[config.mk]
export PLATFORM = asap7
export DESIGN_NAME = config_chain_loader
export DESIGN_NICKNAME = d
export VERILOG_FILES = /design/src/rtl/config_chain_loader.sv
export SDC_FILE = /design/constraint.sdc
export NUM_CORES = 1
export LEC_CHECK = 0
export BUFFER_PORTS_ARGS = -buffer_cell BUFx4_ASAP7_75t_R
export CORE_MARGIN = 1.2
export CORE_UTILIZATION = 45
export CORNER = BC
export DETAILED_ROUTE_END_ITERATION = 10
export PLACE_DENSITY = 0.81
export REMOVE_ABC_BUFFERS = 1
export SYNTH_ARGS = -nofsm -noshare
export SYNTH_HDL_FRONTEND = slang
export SYNTH_SLANG_ARGS = --single-unit
[constraint.sdc]
# times in ps, capacitances in fF
create_clock -name config_clock -period 180 [get_ports config_clock]
set_input_delay 27 -clock config_clock [delete_from_list [all_inputs] [get_ports config_clock]]
set_output_delay 27 -clock config_clock [all_outputs]
set_load 1 [all_outputs]
[src/rtl/config_chain_loader.sv]
// config_chain_loader: initiator end of the serial configuration chain.
// Takes parallel words, shifts them MSB-first onto the chain head for exactly
// CHAIN_LENGTH bits, and gathers the bits ejected at the chain tail into
// readback words in the same format as the input words.
//
// Handshake: a word transfers on a rising edge where word_valid and word_ready
// are both high; word_ready depends only on loader state, never on
// word_valid, and word_valid outside WAIT_WORD is ignored.
module config_chain_loader #(
    parameter int CHAIN_LENGTH = 64,
    parameter int WORD_WIDTH   = 8
) (
    input  logic                  config_clock,
    input  logic                  config_nreset,
    input  logic                  start,
    output logic                  busy,
    output logic                  done,
    input  logic [WORD_WIDTH-1:0] word_data,
    input  logic                  word_valid,
    output logic                  word_ready,
    output logic                  chain_data,
    output logic                  chain_enable,
    input  logic                  chain_return,
    output logic [WORD_WIDTH-1:0] readback_data,
    output logic                  readback_valid,
    output logic [1:0]            state_dbg
);

    localparam int CBW = $clog2(CHAIN_LENGTH + 1);
    localparam int WBW = $clog2(WORD_WIDTH);
    localparam logic [CBW-1:0] CB_LAST = CBW'(CHAIN_LENGTH - 1);
    localparam logic [WBW-1:0] WB_LAST = WBW'(WORD_WIDTH - 1);

    typedef enum logic [1:0] {
        IDLE      = 2'd0,
        WAIT_WORD = 2'd1,
        SHIFT     = 2'd2,
        DONE      = 2'd3
    } state_t;

    state_t                state;
    state_t                state_next;
    logic [CBW-1:0]        bit_cnt;
    logic [WBW-1:0]        word_bit;
    logic [WORD_WIDTH-1:0] sreg;
    logic [WORD_WIDTH-1:0] rb_acc;
    logic [WORD_WIDTH-1:0] rb_next;
    logic                  accept;
    logic                  chain_last;
    logic                  word_last;

    // All outputs are decoded from registers only.
    assign busy         = (state != IDLE);
    assign done         = (state == DONE);
    assign word_ready   = (state == WAIT_WORD);
    assign chain_enable = (state == SHIFT);
    assign chain_data   = (state == SHIFT) & sreg[WORD_WIDTH-1];
    assign state_dbg    = state;

    // Returned bit lands at its position in the word, first arrival at the MSB,
    // so a partial last word is top-aligned with zeros below.
    assign rb_next = rb_acc
                   | ({{(WORD_WIDTH-1){1'b0}}, chain_return} << (WB_LAST - word_bit));

    // State register.
    always_ff @(posedge config_clock) begin
        if (!config_nreset) begin
            state <= IDLE;
        end else begin
            state <= state_next;
        end
    end

    // Next-state decode plus the word/chain boundary flags used by the datapath.
    always_comb begin
        state_next = state;
        accept     = 1'b0;
        chain_last = 1'b0;
        word_last  = 1'b0;
        case (state)
            IDLE: begin
                if (start) state_next = WAIT_WORD;
            end
            WAIT_WORD: begin
                if (word_valid) begin
                    accept     = 1'b1;
                    state_next = SHIFT;
                end
            end
            SHIFT: begin
                chain_last = (bit_cnt == CB_LAST);
                word_last  = (word_bit == WB_LAST);
                if (chain_last) begin
                    state_next = DONE;
                end else if (word_last) begin
                    state_next = WAIT_WORD;
                end
            end
            DONE: begin
                state_next = IDLE;
            end
            default: begin
                state_next = IDLE;
            end
        endcase
    end

    // Shift register, counters and readback capture.
    always_ff @(posedge config_clock) begin
        if (!config_nreset) begin
            bit_cnt        <= '0;
            word_bit       <= '0;
            sreg           <= '0;
            rb_acc         <= '0;
            readback_data  <= '0;
            readback_valid <= 1'b0;
        end else begin
            readback_valid <= 1'b0;
            if ((state == IDLE) && start) begin
                bit_cnt  <= '0;
                word_bit <= '0;
            end
            if (accept) begin
                sreg   <= word_data;
                rb_acc <= '0;
            end
            if (state == SHIFT) begin
                sreg     <= {sreg[WORD_WIDTH-2:0], 1'b0};
                rb_acc   <= rb_next;
                bit_cnt  <= bit_cnt + 1'b1;
                word_bit <= word_last ? '0 : word_bit + 1'b1;
                // Partial last word: remaining sreg bits are simply dropped.
                if (chain_last || word_last) begin
                    readback_data  <= rb_next;
                    readback_valid <= 1'b1;
                end
            end
        end
    end

endmodule
# ---- Word level (Yosys, flattened, before mapping)
# Index checks and enable logic that the tools add are counted.
dict set report classes {
  add_sub_neg 3
  eq_ne 8
  n_shift 1
  mux 19
  bitwise_logic 3
  reduce_logical 10
}
# op count
set ops {}
lappend ops {{2-to-1 mux 8 bit} 4}
lappend ops {{2-to-1 mux 7 bit} 2}
lappend ops {{2-to-1 mux 3 bit} 3}
lappend ops {{2-to-1 mux 2 bit} 4}
lappend ops {{bitwise OR 8 bit} 1}
lappend ops {{one-hot mux 2 bit (4 select lines)} 1}
lappend ops {{left shift 1 x 3 -> 8 bit} 1}
lappend ops {{adder 7 x 1 -> 7 bit (second input constant)} 1}
lappend ops {{== test 7 x 6 -> 1 bit (second input constant)} 1}
lappend ops {{nonzero test 2 bit} 3}
lappend ops {{2-to-1 mux 1 bit} 5}
lappend ops {{== test 2 bit (second input constant)} 2}
lappend ops {{inequality test 2 bit (second input constant)} 2}
lappend ops {{AND reduction 2 bit} 2}
lappend ops {{adder 3 x 1 -> 3 bit (second input constant)} 1}
lappend ops {{== test 3 bit (second input constant)} 1}
lappend ops {{inequality test 3 x 1 -> 1 bit (second input constant)} 1}
lappend ops {{AND reduction 3 bit} 1}
lappend ops {{subtractor 3 bit (first input constant)} 1}
lappend ops {{== test 2 x 1 -> 1 bit (second input constant)} 1}
lappend ops {{logical NOT 2 bit} 1}
lappend ops {{OR reduction 2 bit} 1}
lappend ops {{bitwise AND 1 bit} 1}
lappend ops {{logical AND 1 bit} 1}
lappend ops {{other kinds (2)} 2}
dict set report totals {
  reg_bits 37
  out_inout_bits 16
}

# ---- Depth between registers and ports, before layout
# Gate-level depths: netlist of the first run.
dict set report logic_depth {
  word_depth 4
  ltp_mapped 7
  mapped_depth_nobuf 5
}

# ---- Worst setup path after synthesis of the first run
# OpenSTA, ideal clock, no wires.
dict set report synth_path {
  path_kind {register -> register}
  from {register bit_cnt[4]}
  to {register readback_data[0]}
  setup_ps 10.1
  arrival_time_ps 175.5
  required_time_ps 169.9
  path_slack_ps -5.6
  path_stages_with_launch 6
  n_path_buf 1
  synth_period_minus_slack_ps 185.6
  cell_sequence {DFFHQNx1 > OR5x2 > OA31x2 > BUFx6f > OR4x1 > OA211x2}
}
dict set report synth_between {
  elab_chain_cells 4
}
# element line
set synth_lines {}
lappend synth_lines {{from (decl)} 43} ;# logic [CBW-1:0] bit_cnt;
lappend synth_lines {{from (signal assigned)} 130} ;# bit_cnt <= bit_cnt + 1'b1;
lappend synth_lines {{== test 7 x 6 -> 1 bit} 91} ;# chain_last = (bit_cnt == CB_LAST);
lappend synth_lines {{2-to-1 mux 1 bit} 80} ;# case (state)
lappend synth_lines {{logical OR 1 bit} 133} ;# if (chain_last || word_last) begin
lappend synth_lines {{AND reduction 2 bit (no source line)} -}
lappend synth_lines {{to (signal assigned)} 134} ;# readback_data <= rb_next;
lappend synth_lines {{to (decl)} 24} ;# output logic [WORD_WIDTH-1:0] readback_data,
# No other way between the ends.
# A chain may end at the register's enable or synchronous reset.

# ---- Worst setup path in the final report of the first run
dict set report layout_path {
  from {register state[1], in the netlist state_dbg[1]}
  to {output port chain_data}
}
dict set report layout_between {
  elab_chain_cells 2
}
# element line
set layout_lines {}
lappend layout_lines {{from (decl)} 41} ;# state_t state;
lappend layout_lines {{from (signal assigned)} 70} ;# state <= state_next;
lappend layout_lines {{== test 2 bit} 57} ;# assign chain_data = (state == SHIFT) & sreg[WORD_WIDTH-1];
lappend layout_lines {{bitwise AND 1 bit} 57}
lappend layout_lines {{to (decl)} 21} ;# output logic chain_data,
# No other way between the ends.

==> results.tsv, run 1 <==
stage	metric	value	unit
worst_setup_path	Worst R2R Setup Slack	7	ps
clock_network	deepest clock path buffer count	2	
yosys	Post-Syn Area	26.42	um^2
floorplanning	die height	10.06	um
yosys	fraction of registers with async set/reset	0	%
route	drt first pass iters	4	
floorplanning	row count	27	
global_route	gr usage total	6.106	%
route	DRT iter0 DRCs	53	
layout	fin area	32.50	um^2
clock_network	Root Buffer	BUFx2	
sta	Final Hold Vio Count	0	
place	Placer Congestion	0.5383	
route	via count	1956	
worst_setup_path	worst path arrival time	146	ps
floorplanning	I/O pin count	29	
worst_setup_path	crit path from	state_dbg[1]	
layout	share of layout cells above drive strength 1	43.31	%
job	number of max-cap violations	0	
power	combinational share of power	11.2	%
floorplanning	Starting Density	47.60	%
clock_network	Clk pin slew, worst setup/hold paths	26	ps
power	Static Leak	22.73	nW
power	Switch Pwr	151.6	uW
sta	max-slew violations	0	
clock_network	CTS tree	built	
floorplanning	CORE AREA	55.51	um^2
worst_setup_path	CP delay by family, top	flip-flops	
power	Pint	539.9	uW
sta	fin crit share	96.34	%
yosys	flop and latch count out of synthesis	37	
worst_setup_path	instance count on the critical path	4	
global_route	Congestion Overflow GR	0	
floorplanning	Die Wd	10.06	um
route	Via-to-Cell Ratio	6.351	
layout	post-layout util	58.55	%
global_route	vias in the first global route	1801	
worst_setup_path	critical path startpoint category	flop	
power	Switching Share	21.92	%
sta	final setup vio count	0	
floorplanning	Die Footprint	101.2	um^2
place	dpl cell area	31.10	um^2
worst_setup_path	CP Buf/Inv Count	3	
place	placed cells	299	
hold_path	hold crit path type	in2reg	
power	Cell Pwr Density	21280	nW/um^2
worst_setup_path	worst setup path end	chain_data	
worst_setup_path	critical path endpoint category	primary output	
sta	worst-margin pin slew	52.25	ps
clock_network	CTS Buf Count	5	
worst_setup_path	RR Endpoint	readback_data[2]	
worst_setup_path	worst setup path class	reg2out	
yosys	Synth top area share	40.84	%
sta	RSZ-0062 raised after global routing	yes	
route	Final ANT Viol Nets	0	
route	Routed Wire Length	470	um
worst_setup_path	Worst Path Max Fanout	16	
clock_network	Clock Latency Late Sink	40	ps
worst_setup_path	Max stage delay on crit path	44	ps
yosys	post-synthesis cell type count	26	
clock_network	htree depth	2	
power	clock network power share	42.8	%
clock_network	CTS Sinks	37	
worst_setup_path	RR Startpoint	bit_cnt[1]	
layout	Layout Nets	266	
power	worst vdd ir	7.593	mV
power	sequential share of power	46.1	%
worst_setup_path	Slowest cell on crit path	DFFHQNx1	
route	# DRC	0	
global_route	largest net degree at the start of global routing	33	
yosys	area leader, netlist	DFFHQNx1	
yosys	synth warn	1	
route	DR WL/cell	1.526	um
status	status	finished clean	
place	Detail Placement HPWL	330.8	um
global_route	first-pass GRT wire length	798	um
sta	achievable clock frequency	5767	MHz
yosys	synthesized instance count	216	
sta	Final Critical Period	173.4	ps
sta	Rel. slew slack	83.67	%
layout	synth-to-layout area growth	23.01	%
layout	n_diodes	0	
yosys	ranking of synthesized cells by area	DFFHQNx1, OA21x2, OA211x2	
sta	skew final	3.846	ps
layout	Non-Filler Instances	308	
worst_setup_path	Critical Path RT	153	ps
yosys	Seq/Total Area, Yosys	40.84	%
place	Port Buffer Count	28	
worst_setup_path	Worst R2R Path Depth	5	
sta	Post-Route Setup TNS	0	ps
power	Final Power	691.5	uW
yosys	syn avg cell area	0.1223	um^2
yosys	ys flop type	DFFHQNx1	
worst_setup_path	crit-path cells	INVx2 -> BUFx6f -> AND3x1 -> BUFx4f	
[stage by stage]
stage,worst slack (ps),hold slack [ps]
2_1_floorplan,-85.40,26.55
3_5_place_dp,4.901,46.52
5_1_grt,-0.4093,15.23
4_1_cts,1.489,16.81
3_3_place_gp,5.187,45.80
6_report,6.593,17.39
[power groups by stage]
stage / Sequential (mW) / Combinational (mW) / Clock (mW)
global route: 0.319 / 0.0805 / 0.309
global placement: 0.331 / 0.0756 / 0
finish: 0.319 / 0.0772 / 0.296
floorplan: 0.335 / 0.0394 / 0
CTS: 0.319 / 0.0776 / 0.297
detailed placement: 0.331 / 0.0757 / 0
[area by class of cell]
type                       count  area (um^2)
tap                           54        1.575
multi-input combinational    123        12.61
timing repair buffer          45        4.418
clock buffer                   8        1.268
fill                         276        23.01
inverter                      41        1.837
sequential                    37        10.79
[flip-flops by register name, indices dropped and copies added (netlist names)]
name            flops
bit_cnt             7
rb_acc              8
readback_data       8
readback_valid      1
sreg                8
state_dbg           2
word_bit            3
[synthesized netlist by cell type, types with 2 or more instances]
| library cell | count |
|---|---|
| NAND2x1 | 10 |
| AND2x2 | 11 |
| DFFHQNx1 | 37 |
| OR3x1 | 6 |
| OAI21x1 | 8 |
| NOR2x1 | 4 |
| OR4x1 | 3 |
| OA21x2 | 20 |
| AO21x1 | 7 |
| AND3x1 | 17 |
| OA211x2 | 16 |
| INVx1 | 40 |
| BUFx2 | 13 |
| AOI211x1 | 2 |
| AO32x1 | 9 |
| OR2x2 | 3 |
[layout by cell type (no fill, tap or decap)]
cell      instances
AND4x1            1
NOR2x1            4
INVx2             1
BUFx4f            1
OR3x2             1
AND3x1           17
AND2x2           11
BUFx24            1
INVx1            39
OAI21x1           8
AOI211x1          2
OA31x2            1
INVx3             1
BUFx2             5
BUFx4            27
BUFx3            16
OR5x2             1
OR2x2             3
DFFHQNx1         37
OR3x1             6
AO32x1            9
AO33x2            1
OA21x2           20
NOR3x1            1
NAND2x1          10
OR3x4             1
BUFx12            2
AO21x1            7
OA211x2          16
OR4x1             3
BUFx6f            1
[worst min-delay path by stage]
stage                       start      end  slack (ps)  cells after the start
floorplan           config_nreset  sreg[0]          27                      1
global placement          sreg[0]  sreg[0]          46                      2
detailed placement        sreg[0]  sreg[0]          47                      2
CTS                  word_data[0]  sreg[0]          17                      3
global route         word_data[0]  sreg[0]          15                      3
finish               word_data[0]  sreg[0]          17                      3
[cell families after synthesis]
family | after synthesis | synth area share, %
and+or+nand+nor | 59 | 20.42
buffers and inverters | 56 | 11.42
AOI/OAI and AO/OA | 64 | 27.32
DFF | 37 | 40.84
[timing repair]
item | CTS | global route
setup buffers | 2 | 1
endpoints found under the hold margin | 0 | 0
gates resized for setup | 2 | 1
endpoints found under the setup margin | 1 | 5
hold buffers | 0 | 0
pin swaps | 1 | 1
[worst register-to-register path, stage by stage (launching register included)]
cell and delay [ps]:
DFFHQNx1 46, OR5x2 40, OA31x2 25, BUFx3 23
OAI21x1 11, OA211x2 21
[routing by layer]
metal	vias up	global-route usage, %	wire length, um
M7	-	0	0
M1	806	-	-
M3	98	10.49	210
M4	20	2.056	37
M6	0	0	0
M2	1032	14.76	200
M5	0	2.679	22
Note: power is estimated with default switching activity, not from simulation.
==> inputs of run 2 (changes only) <==
CORE_MARGIN = unset   (was 1.2)
==> results.tsv, run 2 (same netlist as run 1, synthesis figures left out) <==
stage	metric	value	unit
floorplanning	Starting Density	45.90	%
route	via count	1991	
hold_path	hold path endpoint	sreg[2]	
route	DR WL/cell	1.503	um
hold_path	Hold Startpoint	word_data[2]	
hold_path	hold crit path type	in2reg	
worst_setup_path	RR Startpoint	state_dbg[0]	
layout	fin area	32.48	um^2
place	Placer Congestion	0.5046	
sta	fin crit share	98.36	%
place	Detail Placement HPWL	333.4	um
global_route	first-pass GRT wire length	770	um
global_route	vias in the first global route	1813	
worst_setup_path	critical path endpoint category	flop	
sta	worst-margin pin slew	55.54	ps
floorplanning	row count	28	
route	drt first pass iters	2	
clock_network	htree depth	2	
layout	leading cell type in the layout, fill and taps excluded	INVx1	
clock_network	Clock Latency Late Sink	39	ps
sta	final setup vio count	0	
worst_setup_path	Worst R2R Setup Slack	3	ps
power	worst vdd ir	3.373	mV
place	Port Buffer Count	28	
sta	Rel. slew slack	82.64	%
sta	Final Critical Period	177.1	ps
sta	skew final	5.156	ps
route	Via-to-Cell Ratio	6.341	
route	M3 WL	223	um
floorplanning	I/O pin count	29	
clock_network	CTS Sinks	37	
clock_network	Clk pin slew, worst setup/hold paths	27	ps
layout	share of layout cells above drive strength 1	44.19	%
clock_network	CTS Buf Count	5	
floorplanning	CORE AREA	57.56	um^2
clock_network	CTS tree	built	
global_route	Congestion Overflow GR	0	
worst_setup_path	RR Endpoint	sreg[0]	
layout	synth-to-layout area growth	22.96	%
worst_setup_path	worst setup path class	reg2reg	
layout	top flop regs	rb_acc: 8 flops, readback_data: 8 flops, sreg: 8 flops	
route	DRT M2 WL	186	um
route	M4 routed WL	46	um
worst_setup_path	crit path from	state_dbg[0]	
power	Static Leak	22.78	nW
route	top layer reached by signal wires	M5	
global_route	gr usage total	6.518	%
floorplanning	Die Footprint	93.35	um^2
layout	most frequent cells in the layout	INVx1, DFFHQNx1, BUFx4	
sta	Final Hold Vio Count	0	
sta	PnR worst setup slack	2.945	ps
place	dpl cell area	31.13	um^2
route	# DRC	0	
layout	Layout Nets	270	
worst_setup_path	Worst R2R Path Depth	7	
hold_path	hold path depth	3	
worst_setup_path	worst path arrival time	205	ps
worst_setup_path	critical path startpoint category	flop	
route	DRT iter0 DRCs	58	
global_route	largest net degree at the start of global routing	33	
sta	max-slew violations	0	
sta	RSZ-0062 raised after global routing	yes	
layout	n_diodes	0	
job	number of max-cap violations	0	
power	Cell Pwr Density	17490	nW/um^2
floorplanning	Die Wd	9.662	um
clock_network	deepest clock path buffer count	2	
worst_setup_path	Critical Path RT	208	ps
worst_setup_path	Worst Path Max Fanout	9	
route	Routed Wire Length	472	um
route	Final ANT Viol Nets	0	
status	status	finished clean	
clock_network	Root Buffer	BUFx2	
floorplanning	die height	9.662	um
power	Final Power	568.3	uW
sta	achievable clock frequency	5648	MHz
place	post-place setup slack	-0.4388	ps
==> run 2: cell types whose count changed in the layout (fill, tap and decap cells not counted) <==
| cell | delta |
|---|---|
| BUFx6f | +4 |
| BUFx12 | -2 |
| BUFx2 | +1 |
| BUFx24 | -1 |
| BUFx4f | +1 |
| INVx2 | +1 |
==> run 2: per-stage QoR <==
step / instances / TNS (ps) / util [%] / hold WS (ps)
final: 314 / 0 / 56.43 / 18.07
after global routing: 314 / -1.440 / 56.43 / 16.07
after CTS: 311 / -1.357 / 55.75 / 18.22
after detailed placement: 300 / -0.4388 / 54.08 / 46.27
after global placement: 300 / 0 / 54.08 / 45.74
after floorplan: 201 / -1566 / - / 26.55
==> run 2: where the power goes <==
part | leakage, nW | internal (mW) | switching, mW
registers | 6.09 | 0.315 | 0.00285
logic | 16.3 | 0.0436 | 0.0402
clock network | 0.397 | 0.0609 | 0.105
total | 22.8 | 0.420 | 0.148
==> run 2: worst max path at each step <==
stage	end	slack, ps
after detailed placement	readback_data[4]	-0.4
after CTS	word_ready	-0.6
after global placement	readback_data[4]	0.8
after global routing	sreg[0]	-1
after floorplan	bit_cnt[4]	-85
final	sreg[0]	3
==> run 2: layer usage <==
| metal | GRT usage [%] | vias to the layer above |
|---|---|---|
| M5 | 2.649 | 0 |
| M1 | - | 814 |
| M7 | 0 | - |
| M3 | 12.29 | 115 |
| M6 | 0 | 0 |
| M2 | 14.87 | 1045 |
| M4 | 2.086 | 17 |
==> run 2: cell type report <==
type                            count  area (um^2)
Multi-Input combinational cell    123        12.61
Fill cell                         316        25.08
Clock buffer                        7       0.5540
Tap cell                           56        1.633
Sequential cell                    37        10.79
Timing Repair Buffer               49        5.001
Clock inverter                      1      0.07290
Inverter                           41        1.823
==> run 2: critical path, cell delays in order, from the launching register on <==
cell and delay (ps):
DFFHQNx1 46, BUFx6f 17, BUFx6f 13, BUFx6f 14, OR3x1 25, BUFx6f 17
NAND2x1 8, AND4x1 23
==> run 2: timing repair <==
action / 4_1_cts / 5_1_grt
pin swaps: 0 / 1
setup buffers: 3 / 4
setup endpoints to repair: 2 / 4
resized for setup: 1 / 4
hold buffers: 0 / 0
